==> src/rtl/manchester_encoder.sv <==
// Frames bytes behind preamble 0xAAD5 and sends them MSB-first as Manchester half-bits (d -> ~d,d).
// First half-bit appears one cycle after buf_full sets; s_axis_tready is low whenever the single holding byte is full.
module manchester_encoder #(
    parameter int FRAME_SIZE       = 4,
    parameter int CLKS_PER_HALFBIT = 4,
    parameter int GAP_HALFBITS     = 8
) (
    input  logic       aclk,
    input  logic       aresetn,
    input  logic [7:0] s_axis_tdata,
    input  logic       s_axis_tvalid,
    output logic       s_axis_tready,
    output logic       tx_out,
    output logic       tx_active,
    output logic       frame_done,
    output logic       underrun
);

    localparam logic [7:0]  DIV_LAST = 8'(CLKS_PER_HALFBIT - 1);
    localparam logic [7:0]  GAP_LAST = 8'(GAP_HALFBITS - 1);
    localparam logic [3:0]  BYTES    = 4'(FRAME_SIZE);
    localparam logic [15:0] PREAMBLE = 16'hAAD5;

    typedef enum logic [1:0] {S_IDLE, S_PREAMBLE, S_DATA, S_GAP} state_t;

    state_t      r_state,      w_state_nxt;
    logic [15:0] r_shift,      w_shift_nxt;
    logic [3:0]  r_bit_cnt,    w_bit_cnt_nxt;
    logic        r_half,       w_half_nxt;
    logic [3:0]  r_byte_cnt,   w_byte_cnt_nxt;
    logic [7:0]  r_div_cnt,    w_div_cnt_nxt;
    logic [7:0]  r_gap_cnt,    w_gap_cnt_nxt;
    logic        r_tx_out,     w_tx_out_nxt;
    logic        r_tx_active,  w_tx_active_nxt;
    logic        r_frame_done, w_frame_done_nxt;
    logic        r_underrun,   w_underrun_nxt;
    logic        r_buf_full;
    logic [7:0]  r_buf_dat;
    logic        w_buf_take;
    logic        w_hb_end;
    logic [3:0]  w_byte_cnt_inc;

    assign s_axis_tready  = ~r_buf_full;
    assign tx_out         = r_tx_out;
    assign tx_active      = r_tx_active;
    assign frame_done     = r_frame_done;
    assign underrun       = r_underrun;
    assign w_hb_end       = (r_div_cnt == DIV_LAST);
    assign w_byte_cnt_inc = r_byte_cnt + 4'd1;

    always_comb begin
        w_state_nxt      = r_state;
        w_shift_nxt      = r_shift;
        w_bit_cnt_nxt    = r_bit_cnt;
        w_half_nxt       = r_half;
        w_byte_cnt_nxt   = r_byte_cnt;
        w_gap_cnt_nxt    = r_gap_cnt;
        w_tx_out_nxt     = r_tx_out;
        w_tx_active_nxt  = r_tx_active;
        w_frame_done_nxt = 1'b0;
        w_underrun_nxt   = 1'b0;
        w_buf_take       = 1'b0;
        w_div_cnt_nxt    = (r_state == S_IDLE || w_hb_end) ? 8'd0 : r_div_cnt + 8'd1;

        case (r_state)
            S_IDLE: begin
                if (r_buf_full) begin
                    w_state_nxt     = S_PREAMBLE;
                    w_shift_nxt     = PREAMBLE;
                    w_bit_cnt_nxt   = 4'd15;
                    w_half_nxt      = 1'b0;
                    w_byte_cnt_nxt  = 4'd0;
                    w_tx_out_nxt    = ~PREAMBLE[15];
                    w_tx_active_nxt = 1'b1;
                end
            end
            S_PREAMBLE, S_DATA: begin
                if (w_hb_end) begin
                    if (!r_half) begin
                        w_half_nxt   = 1'b1;
                        w_tx_out_nxt = r_shift[15];
                    end else if (r_bit_cnt != 4'd0) begin
                        w_half_nxt    = 1'b0;
                        w_shift_nxt   = {r_shift[14:0], 1'b0};
                        w_bit_cnt_nxt = r_bit_cnt - 4'd1;
                        w_tx_out_nxt  = ~r_shift[14];
                    end else begin
                        // Unit finished: either chain the held byte in with no dead cycle, or close the frame.
                        if (r_state == S_DATA) begin
                            w_byte_cnt_nxt = w_byte_cnt_inc;
                        end
                        if (r_state == S_DATA && w_byte_cnt_inc == BYTES) begin
                            w_frame_done_nxt = 1'b1;
                        end else if (!r_buf_full) begin
                            w_underrun_nxt = 1'b1;
                        end else begin
                            w_state_nxt   = S_DATA;
                            w_shift_nxt   = {r_buf_dat, 8'h00};
                            w_bit_cnt_nxt = 4'd7;
                            w_half_nxt    = 1'b0;
                            w_tx_out_nxt  = ~r_buf_dat[7];
                            w_buf_take    = 1'b1;
                        end
                        if (w_frame_done_nxt || w_underrun_nxt) begin
                            w_state_nxt     = S_GAP;
                            w_tx_out_nxt    = 1'b0;
                            w_tx_active_nxt = 1'b0;
                            w_gap_cnt_nxt   = 8'd0;
                        end
                    end
                end
            end
            S_GAP: begin
                if (w_hb_end) begin
                    if (r_gap_cnt == GAP_LAST) begin
                        w_state_nxt = S_IDLE;
                    end else begin
                        w_gap_cnt_nxt = r_gap_cnt + 8'd1;
                    end
                end
            end
            default: w_state_nxt = S_IDLE;
        endcase
    end

    always_ff @(posedge aclk or negedge aresetn) begin
        if (!aresetn) begin
            r_state      <= S_IDLE;
            r_shift      <= 16'd0;
            r_bit_cnt    <= 4'd0;
            r_half       <= 1'b0;
            r_byte_cnt   <= 4'd0;
            r_div_cnt    <= 8'd0;
            r_gap_cnt    <= 8'd0;
            r_tx_out     <= 1'b0;
            r_tx_active  <= 1'b0;
            r_frame_done <= 1'b0;
            r_underrun   <= 1'b0;
        end else begin
            r_state      <= w_state_nxt;
            r_shift      <= w_shift_nxt;
            r_bit_cnt    <= w_bit_cnt_nxt;
            r_half       <= w_half_nxt;
            r_byte_cnt   <= w_byte_cnt_nxt;
            r_div_cnt    <= w_div_cnt_nxt;
            r_gap_cnt    <= w_gap_cnt_nxt;
            r_tx_out     <= w_tx_out_nxt;
            r_tx_active  <= w_tx_active_nxt;
            r_frame_done <= w_frame_done_nxt;
            r_underrun   <= w_underrun_nxt;
        end
    end

    // Take and handshake never coincide: tready is low whenever a take is possible.
    always_ff @(posedge aclk or negedge aresetn) begin
        if (!aresetn) begin
            r_buf_full <= 1'b0;
            r_buf_dat  <= 8'd0;
        end else if (w_buf_take) begin
            r_buf_full <= 1'b0;
        end else if (s_axis_tvalid && !r_buf_full) begin
            r_buf_full <= 1'b1;
            r_buf_dat  <= s_axis_tdata;
        end
    end

endmodule

==> config.mk <==
export PLATFORM = asap7
export DESIGN_NAME = manchester_encoder
export DESIGN_NICKNAME = d
export VERILOG_FILES = /design/src/rtl/manchester_encoder.sv
export SDC_FILE = /design/constraint.sdc
export NUM_CORES = 1
export LEC_CHECK = 0
export BUFFER_PORTS_ARGS = -buffer_cell BUFx2_ASAP7_75t_R
export CAP_MARGIN = 10
export CELL_PAD_IN_SITES_DETAIL_PLACEMENT = 0
export CELL_PAD_IN_SITES_GLOBAL_PLACEMENT = 1
export CORE_AREA = 1 1 11.2 11.4
export CORNER = TC
export DETAILED_ROUTE_END_ITERATION = 12
export DIE_AREA = 0 0 12.2 12.4
export GPL_ROUTABILITY_DRIVEN = 0
export GPL_TIMING_DRIVEN = 0
export PLACE_DENSITY_LB_ADDON = 0.3
export SYNTH_ARGS = -nofsm -noshare
export SYNTH_HDL_FRONTEND = slang
export SYNTH_SLANG_ARGS = --single-unit
==> constraint.sdc <==
# times in ps, capacitances in fF
create_clock -name aclk -period 500 [get_ports aclk]
set_input_delay 50 -clock aclk [delete_from_list [all_inputs] [get_ports aclk]]
set_output_delay 50 -clock aclk [all_outputs]
set_load 10 [all_outputs]
==> asap7_excerpts/config.mk <==
# Excerpt of asap7/config.mk
# A value set with ?= is a default, which the design's own settings replace.
export DONT_USE_CELLS          = *x1p*_ASAP7* *xp*_ASAP7*
export DONT_USE_CELLS          += SDF* ICG*
export IO_PLACER_H             ?= M4
export IO_PLACER_V             ?= M5
export PLACE_DENSITY ?= 0.60
export MIN_ROUTING_LAYER       ?= M2
export MIN_CLK_ROUTING_LAYER   ?= M4
export MAX_ROUTING_LAYER       ?= M7
==> asap7_excerpts/tech.lef <==
# Excerpt of asap7/lef/asap7_tech_1x_201209.lef
LAYER M1
  TYPE ROUTING ;
  DIRECTION VERTICAL ;
  PITCH 0.036 ;
  WIDTH 0.018 ;
END M1
LAYER M2
  TYPE ROUTING ;
  DIRECTION HORIZONTAL ;
  WIDTH 0.018 ;
  PITCH 0.045 0.036 ;
END M2
LAYER M3
  TYPE ROUTING ;
  DIRECTION VERTICAL ;
  PITCH 0.036 ;
  WIDTH 0.018 ;
END M3
LAYER M4
  TYPE ROUTING ;
  DIRECTION HORIZONTAL ;
  PITCH 0.048 ;
  WIDTH 0.024 ;
END M4
LAYER M5
  TYPE ROUTING ;
  DIRECTION VERTICAL ;
  PITCH 0.048 ;
  WIDTH 0.024 ;
END M5
LAYER M6
  TYPE ROUTING ;
  DIRECTION HORIZONTAL ;
  PITCH 0.064 ;
  WIDTH 0.032 ;
END M6
LAYER M7
  TYPE ROUTING ;
  DIRECTION VERTICAL ;
  PITCH 0.064 ;
  WIDTH 0.032 ;
  TYPE ROUTING ;
  DIRECTION VERTICAL ;
END M7
# Excerpt of asap7/lef/asap7sc7p5t_28_R_1x_220121a.lef
SITE asap7sc7p5t
  CLASS CORE ;
  SIZE 0.054 BY 0.270 ;
END asap7sc7p5t
==> asap7_excerpts/setRC.tcl <==
# Excerpt of asap7/setRC.tcl
# kohm/um and fF/um, for estimates until the routed wires are extracted.
set_layer_rc -layer M2 -resistance 4.62311E-02 -capacitance 1.84542E-01
set_layer_rc -layer M3 -resistance 3.63251E-02 -capacitance 1.53955E-01
set_layer_rc -layer M4 -resistance 2.03083E-02 -capacitance 1.89434E-01
set_layer_rc -layer M5 -resistance 1.93005E-02 -capacitance 1.71593E-01
set_layer_rc -layer M6 -resistance 1.18619E-02 -capacitance 1.76146E-01
set_layer_rc -layer M7 -resistance 1.25311E-02 -capacitance 1.47030E-01
set_wire_rc -signal -resistance 3.23151E-02 -capacitance 1.73323E-01
set_wire_rc -clock -resistance 5.13971E-02 -capacitance 1.44549E-01
==> asap7_excerpts/cells.lib <==
/* Excerpt of the cell library that the flow read, with its values unchanged. Cells: for some kinds
   of gate, the type with the most total area after synthesis of run 1. It also covers part of the
   worst setup path after synthesis of run 1. Delay tables are given for some arcs of that path, cut
   to the rows and columns near its slews and loads. Of an arc's conditions, only those that set its
   delay on the path are kept. The other tables are samples, cut to their first index points. Units
   and nominal conditions, the same in each file, are given once. Everything else is left out. */
/* asap7/lib/NLDM/asap7sc7p5t_AO_RVT_TT_nldm_211120.lib.gz */
library (asap7sc7p5t_AO_RVT_TT_nldm_211120) {
  delay_model : table_lookup;
  capacitive_load_unit (1,ff);
  leakage_power_unit : "1pW";
  time_unit : "1ps";
  voltage_unit : "1V";
  nom_temperature : 25;
  nom_voltage : 0.7;
  operating_conditions (PVT_0P7V_25C) {
    process : 1;
    temperature : 25;
    voltage : 0.7;
  }
  lu_table_template (delay_template_7x7_x1) {
    variable_1 : input_net_transition;
    variable_2 : total_output_net_capacitance;
  }
  cell (AO211x2_ASAP7_75t_R) {
    area : 0.23328;
    pin (Y) {
      direction : output;
      function : "(A1 * A2) + (B) + (C)";
      max_capacitance : 92.16;
      timing () {
        related_pin : "B";
        timing_sense : positive_unate;
        timing_type : combinational;
        when : "(A1 * !A2 * !C)";
        cell_fall (delay_template_7x7_x1) {
          index_1 ("5, 10");
          index_2 ("2.88, 5.76");
          values ( \
            "27.1144, 32.8475", \
            "28.4097, 34.1446" \
          );
        }
      }
    }
    pin (A1) {
      direction : input;
      capacitance : 0.904652;
      rise_capacitance : 0.889725;
      fall_capacitance : 0.904652;
    }
    pin (A2) {
      direction : input;
      capacitance : 0.85239;
      rise_capacitance : 0.844793;
      fall_capacitance : 0.85239;
    }
    pin (B) {
      direction : input;
      capacitance : 0.820134;
      rise_capacitance : 0.806436;
      fall_capacitance : 0.820134;
    }
    pin (C) {
      direction : input;
      capacitance : 0.859869;
      rise_capacitance : 0.859869;
      fall_capacitance : 0.858046;
    }
  }
  cell (AO21x1_ASAP7_75t_R) {
    area : 0.08748;
    leakage_power () {
      value : 121.333;
    }
    pin (Y) {
      direction : output;
      function : "(A1 * A2) + (B)";
      max_capacitance : 46.08;
    }
    pin (A1) {
      direction : input;
      capacitance : 0.556025;
      rise_capacitance : 0.556025;
      fall_capacitance : 0.547479;
    }
    pin (A2) {
      direction : input;
      capacitance : 0.57002;
      rise_capacitance : 0.57002;
      fall_capacitance : 0.56961;
    }
    pin (B) {
      direction : input;
      capacitance : 0.570737;
      rise_capacitance : 0.56451;
      fall_capacitance : 0.570737;
    }
  }
  cell (AOI22x1_ASAP7_75t_R) {
    area : 0.1458;
    pin (Y) {
      direction : output;
      function : "(!A1 * !B1) + (!A1 * !B2) + (!A2 * !B1) + (!A2 * !B2)";
      max_capacitance : 46.08;
      timing () {
        related_pin : "A2";
        timing_sense : negative_unate;
        timing_type : combinational;
        when : "(A1 * !B1 * B2)";
        cell_rise (delay_template_7x7_x1) {
          index_1 ("10, 20, 40");
          index_2 ("0.72, 1.44, 2.88");
          values ( \
            "12.8441, 15.8025, 21.5058", \
            "15.9519, 18.8984, 24.661", \
            "20.5719, 24.5059, 31.2411" \
          );
        }
      }
    }
    pin (A1) {
      direction : input;
      capacitance : 1.07125;
      rise_capacitance : 1.07125;
      fall_capacitance : 1.05369;
    }
    pin (A2) {
      direction : input;
      capacitance : 1.20547;
      rise_capacitance : 1.20541;
      fall_capacitance : 1.20547;
    }
    pin (B1) {
      direction : input;
      capacitance : 0.977455;
      rise_capacitance : 0.977455;
      fall_capacitance : 0.976512;
    }
    pin (B2) {
      direction : input;
      capacitance : 1.12135;
      rise_capacitance : 1.10734;
      fall_capacitance : 1.12135;
    }
  }
}
/* asap7/lib/NLDM/asap7sc7p5t_INVBUF_RVT_TT_nldm_220122.lib.gz */
library (asap7sc7p5t_INVBUF_RVT_TT_nldm_211120) {
  lu_table_template (delay_template_7x7_x1) {
    variable_1 : input_net_transition;
    variable_2 : total_output_net_capacitance;
  }
  cell (BUFx3_ASAP7_75t_R) {
    area : 0.08748;
    pin (Y) {
      direction : output;
      function : "A";
      max_capacitance : 92.16;
      timing () {
        related_pin : "A";
        timing_sense : positive_unate;
        timing_type : combinational;
        cell_fall (delay_template_7x7_x1) {
          index_1 ("5, 10, 20");
          index_2 ("2.88, 5.76, 11.52");
          values ( \
            "18.8667, 22.6254, 29.2754", \
            "20.5664, 24.3236, 30.9962", \
            "24.2364, 27.9728, 34.4761" \
          );
        }
      }
    }
    pin (A) {
      direction : input;
      capacitance : 0.62959;
      rise_capacitance : 0.62959;
      fall_capacitance : 0.629566;
    }
  }
  cell (BUFx6f_ASAP7_75t_R) {
    area : 0.1458;
    pin (Y) {
      direction : output;
      function : "A";
      max_capacitance : 184.32;
      timing () {
        related_pin : "A";
        timing_sense : positive_unate;
        timing_type : combinational;
        cell_fall (delay_template_7x7_x1) {
          index_1 ("40, 80, 160");
          index_2 ("5.76, 11.52");
          values ( \
            "29.6023, 33.501", \
            "38.1133, 42.1747", \
            "49.6562, 54.0969" \
          );
        }
      }
    }
    pin (A) {
      direction : input;
      capacitance : 1.20287;
      rise_capacitance : 1.20169;
      fall_capacitance : 1.20287;
    }
  }
}
/* asap7/lib/NLDM/asap7sc7p5t_OA_RVT_TT_nldm_211120.lib.gz */
library (asap7sc7p5t_OA_RVT_TT_nldm_211120) {
  lu_table_template (delay_template_7x7_x1) {
    variable_1 : input_net_transition;
    variable_2 : total_output_net_capacitance;
  }
  power_lut_template (power_template_7x7_x1) {
    variable_1 : input_transition_time;
    variable_2 : total_output_net_capacitance;
  }
  cell (OA21x2_ASAP7_75t_R) {
    area : 0.10206;
    leakage_power () {
      value : 177.822;
    }
    pin (Y) {
      direction : output;
      function : "(A1 * B) + (A2 * B)";
      max_capacitance : 92.16;
      timing () {
        related_pin : "A2";
        timing_sense : positive_unate;
        timing_type : combinational;
        cell_fall (delay_template_7x7_x1) {
          index_1 ("10, 20, 40, 80");
          index_2 ("1.44, 2.88");
          values ( \
            "25.1128, 28.5773", \
            "28.2634, 31.7266", \
            "34.282, 37.7652", \
            "42.9291, 46.6267" \
          );
        }
      }
      internal_power () {
        related_pin : "B";
        when : "(!A1 * A2)";
        rise_power (power_template_7x7_x1) {
          index_1 ("5, 10");
          index_2 ("1.44, 2.88");
          values ( \
            "0.171632, 0.179926", \
            "0.167973, 0.176017" \
          );
        }
      }
    }
    pin (A1) {
      direction : input;
      capacitance : 0.554684;
      rise_capacitance : 0.547145;
      fall_capacitance : 0.554684;
    }
    pin (A2) {
      direction : input;
      capacitance : 0.584891;
      rise_capacitance : 0.583924;
      fall_capacitance : 0.584891;
    }
    pin (B) {
      direction : input;
      capacitance : 0.572654;
      rise_capacitance : 0.572654;
      fall_capacitance : 0.565111;
    }
  }
}
/* asap7/lib/NLDM/asap7sc7p5t_SEQ_RVT_TT_nldm_220123.lib */
library (asap7sc7p5t_SEQ_RVT_TT_nldm_220123) {
  lu_table_template (delay_template_7x7) {
    variable_1 : input_net_transition;
    variable_2 : total_output_net_capacitance;
  }
  power_lut_template (passive_power_template_7x1) {
    variable_1 : input_transition_time;
  }
  cell (DFFASRHQNx1_ASAP7_75t_R) {
    area : 0.37908;
    leakage_power () {
      value : 288.555;
    }
    pin (QN) {
      direction : output;
      function : "IQN";
      max_capacitance : 46.08;
      timing () {
        related_pin : "CLK";
        timing_sense : non_unate;
        timing_type : rising_edge;
        cell_fall (delay_template_7x7) {
          index_1 ("5, 10");
          index_2 ("5.76, 11.52");
          values ( \
            "80.6453, 102.26", \
            "82.3745, 103.994" \
          );
        }
      }
    }
    pin (CLK) {
      direction : input;
      capacitance : 0.462899;
      rise_capacitance : 0.462899;
      fall_capacitance : 0.461096;
      internal_power () {
        when : "(!D * !RESETN * !SETN * !QN)";
        rise_power (passive_power_template_7x1) {
          index_1 ("5, 10, 20");
          values ( \
            "0.267014, 0.264108, 0.259228" \
          );
        }
      }
    }
    pin (D) {
      direction : input;
      capacitance : 0.561679;
      rise_capacitance : 0.561679;
      fall_capacitance : 0.558755;
    }
    pin (RESETN) {
      direction : input;
      capacitance : 0.73979;
      rise_capacitance : 0.73979;
      fall_capacitance : 0.737324;
    }
    pin (SETN) {
      direction : input;
      capacitance : 1.07945;
      rise_capacitance : 1.07724;
      fall_capacitance : 1.07945;
    }
    ff (IQN,IQNN) {
      clear : "!SETN";
      clocked_on : "CLK";
      next_state : "!D";
      preset : "!RESETN";
    }
  }
}
/* asap7/lib/NLDM/asap7sc7p5t_SIMPLE_RVT_TT_nldm_211120.lib.gz */
library (asap7sc7p5t_SIMPLE_RVT_TT_nldm_211120) {
  lu_table_template (delay_template_7x7_x1) {
    variable_1 : input_net_transition;
    variable_2 : total_output_net_capacitance;
  }
  cell (AND2x2_ASAP7_75t_R) {
    area : 0.08748;
    pin (Y) {
      direction : output;
      function : "(A * B)";
      max_capacitance : 92.16;
      timing () {
        related_pin : "A";
        timing_sense : positive_unate;
        timing_type : combinational;
        cell_fall (delay_template_7x7_x1) {
          index_1 ("5, 10, 20");
          index_2 ("1.44, 2.88");
          values ( \
            "19.9919, 23.1239", \
            "21.725, 24.9537", \
            "25.4196, 28.5315" \
          );
        }
      }
    }
    pin (A) {
      direction : input;
      capacitance : 0.483326;
      rise_capacitance : 0.483326;
      fall_capacitance : 0.470103;
    }
    pin (B) {
      direction : input;
      capacitance : 0.526322;
      rise_capacitance : 0.526025;
      fall_capacitance : 0.526322;
    }
  }
  cell (NAND2x1_ASAP7_75t_R) {
    area : 0.08748;
    leakage_power () {
      value : 91.2355;
    }
    pin (Y) {
      direction : output;
      function : "(!A) + (!B)";
      max_capacitance : 46.08;
    }
    pin (A) {
      direction : input;
      capacitance : 0.990183;
      rise_capacitance : 0.990183;
      fall_capacitance : 0.953971;
    }
    pin (B) {
      direction : input;
      capacitance : 0.990331;
      rise_capacitance : 0.988843;
      fall_capacitance : 0.990331;
    }
  }
}
# Word level (Yosys, flattened, before mapping)
# Cells that the tools add are included.
# totals
ff_bits	56
inputBits	11
word_cells	145
# op_classes
add_sub_neg	4
eq_ne	21
mux	84
bitwise	4
n_reduce_logical	19
# ops
operator	n
16-bit 2-to-1 mux	6
8-bit 2-to-1 mux	7
4-bit 2-to-1 mux	11
1-bit 2-to-1 mux	43
16-bit one-hot mux with 2 select lines	1
2-bit 2-to-1 mux	9
2-bit != test (second input constant)	9
6-bit AND reduction	3
8-bit by 1-bit adder with 8-bit output (second input constant)	2
4-bit one-hot mux with 2 select lines	2
8-bit one-hot mux with 2 select lines	1
3-bit != test (second input constant)	4
5-bit != test (second input constant)	2
8-bit by 2-bit equality test with 1-bit output (second input constant)	1
8-bit by 3-bit equality test with 1-bit output (second input constant)	1
8-bit AND reduction	1
7-bit AND reduction	1
1-bit one-hot mux with 2 select lines	3
2-bit one-hot mux with 3 select lines	1
2-bit nonzero test	3
5-bit AND reduction	1
4-bit by 1-bit adder with 4-bit output (second input constant)	1
2-bit equality test (second input constant)	2
4-bit by 3-bit equality test with 1-bit output (second input constant)	1
other kinds (11)	16

# Depth between registers and ports, before layout
# Gate-level depths: netlist of run 1.
# logic_depth
ltp_word	14
ltp_mapped	7
mapped_depth_nobuf	5

# Worst setup path before layout of run 1
# OpenSTA, ideal clock, no wires.
# synth_path
path_type	reg2reg
start	register r_buf_full
end	register r_shift[6]
setup_time_ps	28.6
t_arrival_ps	304.0
path_slack_ps	167.4
path_stages_with_launch	8
n_path_buf	2
synth_period_minus_slack_ps	332.6
path_cell_list	DFFASRHQNx1 BUFx6f AND2x2 AO211x2 AO21x1 OA21x2 BUFx3 AOI22x1
# synth_via
elab_chain_cells	2
elab_cells_between_ends	3
cone_classes	2 x eq/ne; 1 x reduce/logical
# synth_rtl
element	line	source
start: declaration	37	logic r_buf_full;
start signal: assignment	157	r_buf_full <= 1'b0;
start signal: assignment	160	r_buf_full <= 1'b0;
start signal: assignment	162	r_buf_full <= 1'b1;
3-bit != test (no line) or 2-bit != test (tied branches)	-	
6-bit AND reduction (no line) *	-	
end signal: assignment	141	r_shift <= w_shift_nxt;
end: declaration	27	logic [15:0] r_shift, w_shift_nxt;
# Every way passes the cells marked *; elsewhere a longest branch is shown, timed or not.
# A chain may end at the register's enable or synchronous reset.

# Worst setup path after layout of run 1
# layout_path
start	register r_state[0]
end	register r_shift[7]
# layout_via
elab_chain_cells	4
elab_cells_between_ends	13
cone_classes	7 x eq/ne; 1 x mux; 5 x reduce/logical
# layout_rtl
element	line	source
start: declaration	26	state_t r_state, w_state_nxt;
start signal: assignment	140	r_state <= w_state_nxt;
2-bit equality test or 2-bit by 1-bit equality test with 1-bit output (tied branches)	65, 92	
2-bit OR reduction or 1-bit logical AND (tied branches)	65, 92	
3-bit != test (no line), or another cell as far along	-	
6-bit AND reduction (no line)	-	
# Several ways; a longest one is shown, not always the timed one.

# Cells and area after synthesis of run 1, for the excerpt's cell types
# synth_cell_usage
cell_type	n	total_area_um2
DFFASRHQNx1	56	21.228
OA21x2	21	2.143
NAND2x1	22	1.925
AO21x1	21	1.837
AND2x2	19	1.662
AOI22x1	7	1.021
BUFx6f	4	0.583
BUFx3	3	0.262
AO211x2	1	0.233
types not in the excerpt (28)	142	14.376
total	296	45.271

# Cell delays on the worst setup path before layout of run 1
# OpenSTA, ideal clock, no wires.
# synth_launch
path_type	reg2reg
launch_clk_at_ps	0.0
# synth_path_arcs
cell_type	pins	edges	input_transition_ps	fanout	output_load_fF	arc_delay_ps
DFFASRHQNx1	CLK to QN	rise to fall	0.0	2	11.20	99.3
BUFx6f	A to Y	fall to fall	89.9	10	7.94	41.1
AND2x2	A to Y	fall to fall	16.7	1	0.82	22.8
AO211x2	B to Y	fall to fall	9.2	5	3.61	29.7
AO21x1	A1 to Y	fall to fall	18.3	8	4.28	36.9
OA21x2	A2 to Y	fall to fall	33.0	1	0.63	30.2
BUFx3	A to Y	fall to fall	9.1	8	8.91	27.7
AOI22x1	A2 to Y	fall to rise	24.3	1	0.56	16.3
# synth_path_end
t_arrival_ps	304.0
required_time_ps	471.4
path_slack_ps	167.4

==> metrics.txt, run 1 <==
status=complete, no violations; RR Startpoint=r_state[0]; crit path from=r_state[0]; cell taking the most area after synthesis=DFFASRHQNx1; Ys Warns=1; Final ANT Viol Nets=0; crit path launch type=flop; CP endpoint kind=flop; CTS Buf Count=5; Sw Ratio=32.03%; Cells after DPL=442; worst path cell trace=BUFx6f > AND5x2 > OAI21x1 > AND4x1 > BUFx2 > AOI22x1; Max-Cap Viols=0; Clock Latency Late Sink=63 ps; DIE AREA=151.3 um^2; # rows=38; FF+latch count, synth=56; power density over cell area=3030 nW/um^2; worst slew pin tran=251.8 ps; Sequential Power Share=53.2%; first-pass GRT wire length=1322 um; Top Family by Delay on Critical Path=flip-flops; Comb power frac=5.0%; worst-path fanout max=10; H-tree Lvls=2; PortBufs=15; largest net degree at the start of global routing=57; Post-Synthesis Cells=296; Vias/cell=6.679; CP bufs+invs=2; DR pass1 iterations=3; CTS tree=built; CP Class=flop to flop; slowest cell on the critical path=DFFASRHQNx1; core region area=104.2 um^2; post-synth top area share=46.89%; setup_tns=0 ps; Slew HR=21.32%; Chip Width=12.20 um; setup bufs post-CTS=0; Area contributors post-synth=DFFASRHQNx1 47%, OA21x2 4.7%, NAND2x1 4.3%, AO21x1 4.1%, AND2x2 3.7%; Final Hold Fails=0; number of diodes=0; Detailed Place HPWL=555.7 um; Total GRT Usage=6.725%; synthesized area per cell=0.1529 um^2; Total Wirelength=794 um; register area share after synthesis=46.89%; VDD IR-drop max=0.001380 V; Hold WS=14.39 ps; nets=392; routed len/inst=1.734 um; post-CTS sizing=0; Hold-fix buffers, CTS=8; number of global-route vias before repair=2,683; part of the power in the clock network=41.8%; Largest stage delay, worst path=89 ps; Clk pin slew, worst setup/hold paths=54 ps; period utilization=63.34%; Min-Delay Path Class=input port to flop; cell-internal power=0.1078 mW; P_sw=0.05081 mW; Setup violations, final=0; hold depth=3; share of layout cells above drive strength 1=28.53%; clk root buf=BUFx2; routed vias=3,059; GR Overflow Total=0; synthesized area=45.27 um^2; fmax=3158 MHz; area grow syn2layout=15.65%; Die Y-Extent=12.40 um; number of cells on the critical path=6; IO Count=16; Worst Path Arrival=359 ps; Clock Skews=8.330 ps; most frequent cells in the layout=56 x DFFASRHQNx1, 56 x TIEHIx1, 33 x BUFx2, 24 x INVx1, 22 x NAND2x1; DRC Markers=0; max-slew violations=0; Worst Reg2Reg Path Length in Cells=6; final cell count without fillers=458; DRT iter0 DRCs=105; initial core utilization=43.46%; Hold Startpoint=s_axis_tdata[5]; clock sinks=56; P_leak=42.34 nW; fin crit period=316.7 ps; RSZ-0062 raised after global routing=false; post-synth cell types=37; WP data required=542 ps; Max clock buf depth=2
-- layout make-up --
type	instances	area, um^2
sequential	56	21.23
tie	56	2.449
clock buffer	6	0.5686
timing repair buffer	23	1.677
fill	586	51.80
inverter	24	1.050
clock inverter	2	0.2187
tap	76	2.216
buffer	13	1.327
multi-input combinational	202	21.62
-- through the flow --
stage | utilization (%) | area (um^2) | worst slack (ps) | power (mW)
global placement | 48.95 | 50.99 | 189.9 | 0.09475
global route | 50.27 | 52.36 | 172.6 | 0.1647
detailed placement | 48.95 | 50.99 | 191.8 | 0.09477
floorplan | - | 47.68 | 167.4 | 0.09083
finish | 50.27 | 52.36 | 183.3 | 0.1587
CTS | 50.27 | 52.36 | 184.8 | 0.1609
-- per-layer routing --
layer	share of wire (%)	global-route usage (%)	wire [um]
M2	43	16.97	345
M3	48	12.64	384
M4	5.9	1.737	47
M5	2.0	1.799	16
M6	0	0	0
M7	0	0	0
-- cells in the mapped netlist --
library cell / instances
AOI211x1: 1
OR3x1: 14
OR5x1: 7
INVx1: 24
AO21x1: 21
AND2x2: 19
AO211x2: 1
NAND3x1: 1
AOI22x1: 7
AOI21x1: 6
AND5x2: 1
AO32x1: 2
AO31x2: 1
AO221x1: 2
BUFx2: 5
DFFASRHQNx1: 56
BUFx4f: 1
NOR2x1: 10
OR4x1: 3
TIEHIx1: 1
AND4x1: 11
AND5x1: 1
AO32x2: 1
BUFx6f: 4
OR2x2: 10
AOI221x1: 1
NOR2x2: 1
XOR2x2: 2
OA31x2: 5
OAI22x1: 5
MAJx2: 1
NAND2x1: 22
OA21x2: 21
BUFx3: 3
AND3x1: 13
XNOR2x2: 2
OAI21x1: 10
-- flip-flops by register name, summed over array words and instances, names as in the netlist --
name,flops
r_shift,16
r_buf_dat,8
r_div_cnt,8
r_gap_cnt,8
r_bit_cnt,4
r_byte_cnt,4
r_state,2
frame_done,1
r_buf_full,1
r_half,1
tx_active,1
tx_out,1
underrun,1
-- worst paths after layout --
kind	slack [ps]	to
worst max-delay path	183	r_shift[7]
worst min-delay path	14	r_buf_dat[5]
worst max register to register	183	r_shift[7]
worst min register to register	53	r_shift[3]
max in group asynchronous	415	r_gap_cnt[2]
min in group asynchronous	31	r_byte_cnt[1]
-- worst register-to-register path: stages (launching register included) --
cell         delay (ps)
DFFASRHQNx1          89
BUFx6f               34
AND5x2               58
OAI21x1              34
AND4x1               28
BUFx2                32
AOI22x1              22
-- power groups by stage --
stage                     Clock [mW]  Sequential (mW)  Combinational (mW)
final                         0.0663           0.0844             0.00797
after global routing          0.0716           0.0844             0.00866
after CTS                     0.0685           0.0844             0.00791
after detailed placement           0           0.0879             0.00688
after global placement             0           0.0879             0.00686
after floorplan                    0           0.0878             0.00299
-- kinds of logic after synthesis --
| group | synth area share (%) |
|---|---|
| AND/OR/NAND/NOR | 23.54 |
| AO/OA/AOI/OAI | 22.51 |
| flip-flops | 46.89 |
| buffers and inverters | 5.250 |
| XOR/XNOR | 1.417 |
| adder cells (fa/ha/maj) | 0.2899 |
| other | 0.09662 |
Power figures use the tool's default switching activity.
==> inputs of run 2 (changes only) <==
==> constraint.sdc (replaced) <==
# times in ps, capacitances in fF
create_clock -name aclk -period 280 [get_ports aclk]
set_input_delay 28 -clock aclk [delete_from_list [all_inputs] [get_ports aclk]]
set_output_delay 28 -clock aclk [all_outputs]
set_load 10 [all_outputs]
==> metrics.txt, run 2 (synthesis results as in run 1) <==
# rows=38 (unchanged); initial core utilization=43.46% (unchanged); DRC Markers=0 (unchanged); Clock Latency Late Sink=63 ps (about the same); RSZ-0062 raised after global routing=true (was false); Min-Delay Path Class=input port to asynchronous set/reset pin (was input port to flop); max reg flops=16 (unchanged); Layout fillers=587 (was 586); routed len/inst=1.720 um (was 1.734 um); M3 WL=439 um (was 384 um); status=finished, violations left (was complete, no violations); power density over cell area=5033 nW/um^2 (was 3030 nW/um^2); worst-path fanout max=7 (was 10); nets=438 (was 392); Slew HR=21.74% (was 21.32%); final setup margin=-16.03 ps (was 183.3 ps); DRT iter0 DRCs=87 (was 105); Worst Path Arrival=337 ps (was 359 ps); Max clock buf depth=2 (unchanged); Setup violations, final=27 (was 0); most frequent cells in the layout=56 x DFFASRHQNx1, 56 x TIEHIx1, 40 x BUFx2, 37 x BUFx3, 23 x INVx1 (was 56 x DFFASRHQNx1, 56 x TIEHIx1, 33 x BUFx2, 24 x INVx1, 22 x NAND2x1); Cells after DPL=442 (unchanged); first-pass GRT wire length=1451 um (was 1322 um); clk root buf=BUFx2 (unchanged); GR Overflow Total=0 (unchanged); Die Y-Extent=12.40 um (unchanged); CTS tree=built (unchanged); VDD IR-drop max=0.002203 V (was 0.001380 V); Total GRT Usage=7.317% (was 6.725%); H-tree Lvls=2 (unchanged); final cell count without fillers=504 (was 458); core region area=104.2 um^2 (unchanged); DR pass1 iterations=2 (was 3); largest net degree at the start of global routing=57 (unchanged); Chip Width=12.20 um (unchanged); M4 wire len=64 um (was 47 um); CP endpoint kind=flop (unchanged); crit path launch type=flop (unchanged); CP Class=flop to flop (unchanged); WP data required=321 ps (was 542 ps); WL M2=349 um (was 345 um); Clock Skews=8.058 ps (was 8.330 ps); IO Count=16 (unchanged); Total Wirelength=867 um (was 794 um); period utilization=105.7% (was 63.34%); failing checks=setup timing; setup_tns=-262.2 ps (was 0 ps); PortBufs=15 (unchanged); CTS Buf Count=5 (unchanged); worst slew pin tran=250.4 ps (was 251.8 ps); Final ANT Viol Nets=0 (unchanged); clock sinks=56 (unchanged); share of layout cells above drive strength 1=37.15% (was 28.53%); Detailed Place HPWL=562.1 um (was 555.7 um); Layout Utilization=54.59% (was 50.27%); area grow syn2layout=25.60% (was 15.65%); DIE AREA=151.3 um^2 (unchanged); Top reg by flops=r_shift (unchanged); routed vias=3,298 (was 3,059); number of diodes=0 (unchanged); number of global-route vias before repair=3,015 (was 2,683); fmax=3378 MHz (was 3158 MHz); Vias/cell=6.544 (was 6.679); fin crit period=296.0 ps (was 316.7 ps); Final Hold Fails=0 (unchanged); Max-Cap Viols=0 (unchanged); P_leak=52.46 nW (was 42.34 nW); max-slew violations=0 (unchanged); Clk pin slew, worst setup/hold paths=54 ps (about the same)
-- run 2: power by group --
group | internal [mW] | total, mW | switching, mW
Combinational | 0.00466 | 0.0161 | 0.0114
Sequential | 0.151 | 0.151 | 0
Clock | 0.0386 | 0.119 | 0.0808
Total | 0.194 | 0.286 | 0.0921
-- run 2: worst max-delay path: stages (launching register included) --
cell and delay, ps:
DFFASRHQNx1 76, BUFx3 30, INVx1 29, AO211x2 43
AOI21x1 25, AO21x1 31, BUFx6f 23, OAI22x1 14
-- run 2: layout make-up --
type / instances / area [um^2] / share of cell area [%]
buffer: 12 / 1.400 / 2.462
tie: 56 / 2.449 / 4.308
clock inverter: 2 / 0.2187 / 0.3846
inverter: 24 / 1.064 / 1.872
timing repair buffer: 70 / 5.847 / 10.28
clock buffer: 6 / 0.5686 / 1.000
multi-input combinational: 202 / 21.87 / 38.46
sequential: 56 / 21.23 / 37.33
tap: 76 / 2.216 / 3.897
-- run 2: final timing paths --
check,startpoint,endpoint,slack [ps],cells after the start
setup / recovery,r_state[0],r_shift[14],-16,7
hold / removal,aresetn,r_byte_cnt[1],10,1
setup reg to reg,r_state[0],r_shift[14],-16,7
hold reg to reg,r_shift[1],r_shift[1],54,1
min in group aclk,s_axis_tdata[5],r_buf_dat[5],11,4
max in group asynchronous,aresetn,r_shift[14],221,1
-- run 2: per-layer routing --
metal	global-route usage, %	part of all wire (%)
M7	0	0
M6	0	0
M5	1.688	1.6
M4	1.632	7.4
M3	14.63	51
M2	17.89	40
-- run 2: per-stage QoR --
step           hold WS [ps]  cell area [um^2]  power (mW)  setup slack [ps]
6_report              9.788             56.86      0.2862            -16.03
5_1_grt               4.607             56.86      0.2969            -21.63
4_1_cts               8.635             55.65      0.2882            -12.14
3_5_place_dp          55.25             51.18      0.1692            -31.14
3_3_place_gp          55.10             51.18      0.1692            -31.73
2_1_floorplan         6.837             47.87      0.1622            -35.66
-- run 2: what timing repair did --
action | in CTS | in global routing
pin swaps | 23 | 15
endpoints found under the setup margin | 33 | 35
gates resized for setup | 5 | 6
setup buffers | 28 | 11
hold buffers | 16 | 0
endpoints found under the hold margin | 8 | 0
==> inputs of run 3 (changes only) <==
--- a/config.mk
+++ b/config.mk
@@ -9,10 +9,10 @@
 export CAP_MARGIN = 10
 export CELL_PAD_IN_SITES_DETAIL_PLACEMENT = 0
 export CELL_PAD_IN_SITES_GLOBAL_PLACEMENT = 1
-export CORE_AREA = 1 1 11.2 11.4
+export CORE_AREA = 1 1 10.7 11.9
 export CORNER = TC
 export DETAILED_ROUTE_END_ITERATION = 12
-export DIE_AREA = 0 0 12.2 12.4
+export DIE_AREA = 0 0 11.7 12.9
 export GPL_ROUTABILITY_DRIVEN = 0
 export GPL_TIMING_DRIVEN = 0
 export PLACE_DENSITY_LB_ADDON = 0.3
==> metrics.txt, run 3 (synthesis results as in run 1) <==
most frequent cells in the layout=56 x DFFASRHQNx1, 56 x TIEHIx1, 37 x BUFx3, 34 x BUFx2, 23 x INVx1 (was 56 x DFFASRHQNx1, 56 x TIEHIx1, 40 x BUFx2, 37 x BUFx3, 23 x INVx1); Chip Width=11.70 um (was 12.20 um); area grow syn2layout=26.60% (was 25.60%); number of global-route vias before repair=3,022 (was 3,015); DRT iter0 DRCs=47 (was 87); M3 WL=460 um (was 439 um); largest net degree at the start of global routing=57 (unchanged); Final ANT Viol Nets=0 (unchanged); nets=438 (unchanged); max reg flops=16 (unchanged); Area after DPL=51.29 um^2 (was 51.18 um^2); PortBufs=15 (unchanged); VDD IR-drop max=0.002442 V (was 0.002203 V); Pwr Total=0.2992 mW (was 0.2862 mW); crit path launch type=flop (unchanged); DR pass1 iterations=3 (was 2); WP data required=324 ps (was 321 ps); Detailed Place HPWL=587.9 um (was 562.1 um); CTS Buf Count=5 (unchanged); Max clock buf depth=2 (unchanged); status=finished, violations left (unchanged); CP endpoint kind=flop (unchanged); routed len/inst=1.728 um (was 1.720 um); # rows=40 (was 38); CP bufs+invs=2 (was 3); Top reg by flops=r_shift (unchanged); Min-Delay Path Class=input port to flop (was input port to asynchronous set/reset pin); dpl ws=-30.97 ps (was -31.14 ps); Slew HR=18.75% (was 21.74%); CP Class=flop to flop (unchanged); Worst Path Arrival=328 ps (was 337 ps); initial core utilization=43.37% (was 43.46%); failing checks=setup timing (unchanged); Final Hold Fails=0 (unchanged); clock sinks=56 (unchanged); worst-path fanout max=5 (was 7); core region area=104.4 um^2 (was 104.2 um^2); Vias/cell=6.407 (was 6.544); clk root buf=BUFx4 (was BUFx2); Clk pin slew, worst setup/hold paths=32 ps (was 54 ps); worst slew pin tran=260.0 ps (was 250.4 ps); M4 wire len=41 um (was 64 um); number of diodes=0 (unchanged); power density over cell area=5220 nW/um^2 (was 5033 nW/um^2); fmax=3523 MHz (was 3378 MHz); routed vias=3,255 (was 3,298); Total GRT Usage=7.342% (was 7.317%); H-tree Lvls=2 (unchanged); IO Count=16 (unchanged); Largest stage delay, worst path=75 ps (was 76 ps); RSZ-0062 raised after global routing=true (unchanged); fin area=57.31 um^2 (was 56.86 um^2); P_leak=52.99 nW (was 52.46 nW); Top Family by Delay on Critical Path=simple AND/OR/NAND/NOR gates (was compound AO/OA/AOI/OAI gates); Clock Skews=5.249 ps (was 8.058 ps); GR Overflow Total=0 (unchanged); slowest cell on the critical path=DFFASRHQNx1 (unchanged); fin crit period=283.8 ps (was 296.0 ps); Layout fillers=588 (was 587); share of layout cells above drive strength 1=37.38% (was 37.15%); Clock Latency Late Sink=62 ps (was 63 ps); CTS tree=built (unchanged); worst path cell trace=AND4x1 > BUFx6f > AND2x4 > AO32x2 > BUFx3 > AO31x2 > AND3x1 (was BUFx3 > INVx1 > AO211x2 > AOI21x1 > AO21x1 > BUFx6f > OAI22x1); period utilization=101.4% (was 105.7%); WL M2=352 um (was 349 um); Max-Cap Viols=0 (unchanged); DRC Markers=0 (unchanged); DIE AREA=150.9 um^2 (was 151.3 um^2); Total Wirelength=878 um (was 867 um); max-slew violations=0 (unchanged); first-pass GRT wire length=1440 um (was 1451 um); Setup violations, final=3 (was 27); Die Y-Extent=12.90 um (was 12.40 um); final setup margin=-3.830 ps (was -16.03 ps)
==> run 3: changes by cell type in the layout (fill, tap and decap cells not counted), sizes merged <==
| cell | previous run | this run |
|---|---|---|
| CKINVDC | 0 | 1 |
| INV | 26 | 25 |
==> run 3: final timing paths <==
path	startpoint	end	slack (ps)	cells after the start
setup / recovery	r_bit_cnt[0]	r_gap_cnt[7]	-4	7
setup reg to reg	r_bit_cnt[0]	r_gap_cnt[7]	-4	7
max in group asynchronous	aresetn	r_buf_dat[5]	216	1
min in group asynchronous	aresetn	r_byte_cnt[1]	14	1
hold / removal	s_axis_tdata[1]	r_buf_dat[1]	2	3
hold reg to reg	r_shift[5]	r_shift[5]	54	1
==> run 3: area by class of cell <==
class,instances,area (um^2),area share (%)
multi-input cells,202,21.80,38.03
well taps,80,2.333,4.070
flip-flops and latches,56,21.23,37.04
tie cells,56,2.449,4.274
plain buffers,11,1.312,2.289
clock inverters,2,0.4082,0.7123
inverters,24,1.064,1.857
repair buffers,71,6.007,10.48
clock buffers,6,0.7144,1.247
==> run 3: per-layer routing <==
| layer | global-route usage, % | share of wire [%] | vias to the layer above |
|---|---|---|---|
| M1 | - | - | 1255 |
| M5 | 2.124 | 2.7 | 0 |
| M3 | 15.71 | 52 | 124 |
| M7 | 0 | 0 | - |
| M2 | 16.45 | 40 | 1858 |
| M6 | 0 | 0 | 0 |
| M4 | 1.438 | 4.7 | 18 |
==> run 3: timing repair <==
item | CTS | global route
pin swaps | 10 | 20
cloned | 0 | 0
gates resized for setup | 5 | 5
endpoints found under the hold margin | 8 | 2
hold buffers | 13 | 2
endpoints found under the setup margin | 30 | 29
setup buffers | 19 | 22
==> run 3: where the power goes <==
part,switching (mW),internal [mW]
Sequential,0,0.151
Combinational,0.0115,0.00448
Clock,0.0796,0.0521
Total,0.0912,0.208
==> run 3: metrics by stage <==
step	hold slack (ps)	instances	setup TNS [ps]	utilization, %
2_1_floorplan	6.837	351	-611.9	-
3_3_place_gp	55.35	446	-454.6	49.13
3_5_place_dp	55.35	446	-492.5	49.13
4_1_cts	0.2404	486	-9.086	52.97
5_1_grt	0.1904	508	-85.15	54.90
6_report	2.045	508	-5.283	54.90
==> run 3: worst register-to-register path, delay by kind of cell (launching register included) <==
kind / cells / stage delay, ps
AO/OA/AOI/OAI: 2 / 60
flip-flops: 1 / 75
AND/OR/NAND/NOR: 3 / 87
buffers and inverters: 2 / 46
